**src/rtl/ads1672_pkg.sv**
```systemverilog
// Shared types and constants for the ADS1672 serial-output-port emulator.
package ads1672_pkg;

   localparam int ADS1672_DATA_WIDTH = 24;

   typedef enum logic [2:0] {
      IDLE,
      SETTLE,
      CONV,
      READY,
      SHIFT
   } emu_state_t;

endpackage

```
**src/rtl/ads1672_pin_sync.sv**
```systemverilog
// Multi-flop synchronizer for an asynchronous processor pin, with single-clock
// rise/fall pulses derived from the synchronized level.
module ads1672_pin_sync #(
   parameter int   SYNC_STAGES = 2,
   parameter logic RST_VAL     = 1'b0
) (
   input  logic clk,
   input  logic rst,
   input  logic pin,
   output logic level,
   output logic rise,
   output logic fall
);

   logic [SYNC_STAGES-1:0] chain;
   logic                   prev;

   // Shift the pin through the sync chain; keep last level for edge detection.
   always_ff @(posedge clk) begin
      if (rst) begin
         chain <= {SYNC_STAGES{RST_VAL}};
         prev  <= RST_VAL;
      end else begin
         chain[0] <= pin;
         for (int i = 1; i < SYNC_STAGES; i++) begin
            chain[i] <= chain[i-1];
         end
         prev <= level;
      end
   end

   assign level = chain[SYNC_STAGES-1];
   assign rise  = level & ~prev;
   assign fall  = ~level & prev;

endmodule

```
**src/rtl/ads1672_adc_emu.sv**
```systemverilog
// ADS1672 serial output port emulator: periodic conversions announced on
// drdy_n, word shifted MSB-first on dout by the processor's sclk falls.
// Optional build macro ADS1672_EMU_RAMP_EN: words come from an internal ramp
// (0,1,2,...) instead of the sample_data/sample_valid source.
//
// state  | meaning
// IDLE   | start low, outputs quiet, counters cleared
// SETTLE | start seen, waiting SETTLE_CYCLES before first conversion
// CONV   | word just loaded; drdy_n driven low (after a 1-clk gap on overrun)
// READY  | drdy_n low, waiting for first sclk fall with cs_n low
// SHIFT  | frame being read; after DATA_WIDTH falls dout=0 until next conversion
module ads1672_adc_emu
   import ads1672_pkg::*;
#(
   parameter int DATA_WIDTH    = ADS1672_DATA_WIDTH,
   parameter int CONV_PERIOD   = 64,
   parameter int SETTLE_CYCLES = 8,
   parameter int SYNC_STAGES   = 2
) (
   input  logic                  clk,
   input  logic                  rst,
   input  logic                  start,
   input  logic                  sclk,
   input  logic                  cs_n,
   input  logic [DATA_WIDTH-1:0] sample_data,
   input  logic                  sample_valid,
   output logic                  sample_ready,
   output logic                  drdy_n,
   output logic                  dout,
   output logic                  overrun
);

   localparam int TW = $clog2(CONV_PERIOD);
   localparam int BW = $clog2(DATA_WIDTH + 1);
   localparam logic [TW-1:0] PERIOD_LAST = TW'(CONV_PERIOD - 1);
   localparam logic [TW-1:0] SETTLE_LAST = TW'(SETTLE_CYCLES - 1);
   localparam logic [BW-1:0] BITS_FULL   = BW'(DATA_WIDTH);

   emu_state_t            state, state_nxt;
   logic [TW-1:0]         per_cnt;
   logic [BW-1:0]         bit_cnt;
   logic [DATA_WIDTH-1:0] shift_reg;
   logic [DATA_WIDTH-1:0] word;
   logic [DATA_WIDTH-1:0] load_word;
   logic [DATA_WIDTH-1:0] word_next;

   logic start_s, start_rise, start_fall;
   logic sclk_s, sclk_rise, sclk_fall;
   logic cs_n_s, cs_n_rise, cs_n_fall;

   logic conv_event, overrun_evt, shift_en, drdy_n_nxt;
   logic fall_ok, frame_open, busy;

   ads1672_pin_sync #(.SYNC_STAGES(SYNC_STAGES), .RST_VAL(1'b0)) u_sync_start (
      .clk(clk), .rst(rst), .pin(start),
      .level(start_s), .rise(start_rise), .fall(start_fall)
   );

   ads1672_pin_sync #(.SYNC_STAGES(SYNC_STAGES), .RST_VAL(1'b0)) u_sync_sclk (
      .clk(clk), .rst(rst), .pin(sclk),
      .level(sclk_s), .rise(sclk_rise), .fall(sclk_fall)
   );

   ads1672_pin_sync #(.SYNC_STAGES(SYNC_STAGES), .RST_VAL(1'b1)) u_sync_cs_n (
      .clk(clk), .rst(rst), .pin(cs_n),
      .level(cs_n_s), .rise(cs_n_rise), .fall(cs_n_fall)
   );

   // Only the level of start and cs_n and the falling edge of sclk matter here.
   logic unused_edges;
   assign unused_edges = ^{start_rise, start_fall, sclk_s, sclk_rise, cs_n_rise, cs_n_fall};

`ifdef ADS1672_EMU_RAMP_EN
   assign load_word    = word;
   assign word_next    = word + DATA_WIDTH'(1);
   assign sample_ready = 1'b0;
   logic unused_sample;
   assign unused_sample = ^{sample_data, sample_valid};
`else
   assign load_word    = sample_valid ? sample_data : word;
   assign word_next    = load_word;
   assign sample_ready = conv_event & sample_valid;
`endif

   assign busy       = (state == CONV) || (state == READY) || (state == SHIFT);
   assign fall_ok    = sclk_fall & ~cs_n_s;
   assign frame_open = (state == CONV) || (state == READY) ||
                       ((state == SHIFT) && (bit_cnt < BITS_FULL));
   assign dout       = busy && !cs_n_s && (bit_cnt < BITS_FULL) && shift_reg[DATA_WIDTH-1];

   // State register.
   always_ff @(posedge clk) begin
      if (rst) begin
         state <= IDLE;
      end else begin
         state <= state_nxt;
      end
   end

   // Next state, conversion/overrun events and drdy_n; a conversion beats a
   // coincident sclk fall, and a start drop beats everything.
   always_comb begin
      state_nxt   = state;
      drdy_n_nxt  = 1'b1;
      conv_event  = 1'b0;
      overrun_evt = 1'b0;
      shift_en    = 1'b0;
      if (!start_s) begin
         state_nxt = IDLE;
      end else begin
         unique case (state)
            IDLE:    state_nxt  = SETTLE;
            SETTLE:  conv_event = (per_cnt == SETTLE_LAST);
            default: conv_event = (per_cnt == PERIOD_LAST);
         endcase
         if (conv_event) begin
            // On overrun drdy_n stays high one clk so the processor sees a new fall.
            overrun_evt = frame_open;
            drdy_n_nxt  = frame_open;
            state_nxt   = CONV;
         end else begin
            unique case (state)
               CONV: begin
                  state_nxt  = READY;
                  drdy_n_nxt = 1'b0;
               end
               READY: begin
                  if (fall_ok) begin
                     state_nxt = SHIFT;
                     shift_en  = 1'b1;
                  end else begin
                     drdy_n_nxt = 1'b0;
                  end
               end
               SHIFT:   shift_en = fall_ok && (bit_cnt < BITS_FULL);
               default: ;
            endcase
         end
      end
   end

   // Period timer, shift register, bit count, word source and registered outputs.
   always_ff @(posedge clk) begin
      if (rst) begin
         per_cnt   <= '0;
         bit_cnt   <= '0;
         shift_reg <= '0;
         word      <= '0;
         drdy_n    <= 1'b1;
         overrun   <= 1'b0;
      end else begin
         drdy_n  <= drdy_n_nxt;
         overrun <= overrun_evt;
         if (!start_s || (state == IDLE)) begin
            per_cnt   <= '0;
            bit_cnt   <= '0;
            shift_reg <= '0;
`ifdef ADS1672_EMU_RAMP_EN
            word      <= '0;
`endif
         end else if (conv_event) begin
            per_cnt   <= '0;
            bit_cnt   <= '0;
            shift_reg <= load_word;
            word      <= word_next;
         end else begin
            per_cnt <= per_cnt + TW'(1);
            if (shift_en) begin
               shift_reg <= {shift_reg[DATA_WIDTH-2:0], 1'b0};
               bit_cnt   <= bit_cnt + BW'(1);
            end
         end
      end
   end

endmodule
```
**config.mk**
```make
export PLATFORM = asap7
export DESIGN_NAME = ads1672_adc_emu
export DESIGN_NICKNAME = d
export VERILOG_FILES = /design/src/rtl/ads1672_pkg.sv /design/src/rtl/ads1672_pin_sync.sv /design/src/rtl/ads1672_adc_emu.sv
export SDC_FILE = /design/constraint.sdc
export NUM_CORES = 1
export LEC_CHECK = 0
export ABC_CLOCK_PERIOD_IN_PS = 270
export BUFFER_PORTS_ARGS = -buffer_cell BUFx2_ASAP7_75t_R
export CORE_AREA = 1 1 12.4 11.4
export CORNER = BC
export DETAILED_ROUTE_END_ITERATION = 8
export DIE_AREA = 0 0 13.4 12.4
export GPL_ROUTABILITY_DRIVEN = 0
export PLACE_DENSITY = 0.69
export RECOVER_POWER = 25
export SLEW_MARGIN = 20
export SYNTH_ARGS = -nofsm -noshare
export SYNTH_HDL_FRONTEND = slang
export SYNTH_HIERARCHICAL = 1
export SYNTH_MINIMUM_KEEP_SIZE = 0
export SYNTH_SLANG_ARGS = --single-unit
export TNS_END_PERCENT = 10
```
**constraint.sdc**
```tcl
# times in ps, capacitances in fF
create_clock -name clk -period 270 [get_ports clk]
set_input_delay 40.5 -clock clk [delete_from_list [all_inputs] [get_ports clk]]
set_output_delay 40.5 -clock clk [all_outputs]
set_load 0.5 [all_outputs]
```
==> results.toml <==
[worst_setup_path]
start_kind = "flip-flop"
crit_arrival_ps = 211
critPathTopFamily = "flip-flops"
cp_max_fo = 7
crit_required_ps = 230
crit_top_cell = "INVx1"
crit_buf_inv = 3
crit_chain = "INVx1 > NAND2x1 > OA21x2 > OR4x1 > INVx1 > BUFx2"
crit_slowest_cell = "DFFHQNx1"
crit_path_max_incr_delay_ps = 59
worstSetupEndpointType = "output port"
worstSetupPathType = "reg2out"

[timing]
period_minus_slack_ps = 251
hold_viol = 0
tns_ps = 0
max_freq_mhz = 3980
period_share = 0.930
tightest_slew_ps = 142
rsz0062_at_grt = "no"
hold_slack_ps = 5.18
finalSetupViolCount = 0
fin_skew_ps = 2.95
drv_slew = 0
final.setup.worst_slack_ps = 19.0
max_slew_margin = 0.557

[floorplanning]
num_io_pins = 34
die_x_um = 13.4
rows = 38
die_h_um = 12.4
dieArea_um2 = 166
start_util = 0.474
coreArea_um2 = 116

[job]
max_cap_violations = 0

[pwr]
leakagePower_nw = 39.1
vdd_drop_max_v = 0.00346
power_density_nw_per_um2 = 12300

[cts]
cts_root_buf = "BUFx4"
clkLatencyLatePin_ps = 47
cts_hold_buf = 0
cts_htree_levels = 3
tritoncts = "built"
numCtsBuffers = 9
cts_buffer_depth = 2
cts.sinks = 71
clkTransAtPathRegs_ps = 16

[logic_synthesis]
postSynthAreaPerCell_um2 = 0.129
syn_inst = 428
ys_warn_count = 35
syn_nets = 458
mappedNetlistArea_um2 = 55.2

[cells_and_area]
fin_nets = 483
n_antenna_cell = 0
regArea_um2 = 20.7
final_cell_mix = "DFFHQNx1, NOR2x1, BUFx2"
fill_cells = 610
layout.cells.non_filler = 533
layout_commonest_cell = "DFFHQNx1"
area_delta_synth_final_pct = 8.80
final_area_um2 = 60.0
multi_input_area_um2 = 29.9
drive_gt1_frac = 0.379

[placement]
io_buffers = 33
dpl_worst_slack_ps = 36.4
placed_area_um2 = 57.9
hpwl_um = 656
placed_cells = 514

[drt]
wirelength_um = 1000
m4_length_um = 79
ant_nets = 0
dr.pass1.iters = 4
vias = 3830
wl_m3_um = 486
vias_per_cell = 7.19
route.detailed.drc = 0
drt-wirelength-per-cell_um = 1.88
wl_m2_um = 400
drt_iter0_drc = 100

[global_routing]
overflow = 0
grt_pass1_wl_um = 1680
grt_pass1_vias = 3673
track_usage = 0.0789
grt_max_degree = 72

[worst_hold_path]
hp-class = "in2reg"

[run_status]
status = "completed"
==> layer usage <==
metal	part of all wire	GRT usage
M5	0.034	0.0233
M7	0	0
M3	0.49	0.157
M4	0.079	0.0334
M2	0.40	0.172
M6	0	0
==> final timing paths <==
path / startpoint / to / slack [ps] / cells after the start
hold / removal: start / u_sync_start/chain[0] / 5 / 2
hold reg to reg: u_sync_cs_n/chain[0] / u_sync_cs_n/chain[1] / 29 / 1
setup reg to reg: state[0] / word[5] / 37 / 6
setup / recovery: state[1] / dout / 19 / 6
==> power by group <==
group | switching [mW] | internal, mW | total (mW)
Clock | 0.141 | 0.154 | 0.296
Sequential | 0.00155 | 0.396 | 0.398
Combinational | 0.0258 | 0.0202 | 0.0460
Total | 0.169 | 0.571 | 0.740
==> worst reg2reg max path, stage delays in order, from the launching register on <==
cell,delay [ps]
DFFHQNx1,55
INVx1,27
AND4x1,35
OA211x2,44
BUFx6f,26
AND3x1,23
OA21x2,16
==> through the flow <==
| step | total power [mW] | util |
|---|---|---|
| after CTS | 0.745 | 0.513 |
| final | 0.740 | 0.516 |
| after detailed placement | 0.458 | 0.498 |
| after global routing | 0.757 | 0.516 |
| after floorplan | 0.445 | - |
| after global placement | 0.458 | 0.498 |
==> cell type report <==
class                           instances  share of cell area
Clock buffer                           14              0.0282
Clock inverter                          1             0.00170
Inverter                               24              0.0197
Multi-Input combinational cell        297               0.498
Sequential cell                        71               0.345
Tap cell                               76              0.0369
Timing Repair Buffer                   50              0.0702
==> timing repair <==
action	in CTS	in global routing
endpoints found under the setup margin	0	1
setup buffers	0	4
resized for setup	0	2
No activity file was read; power rests on OpenSTA's default activity.
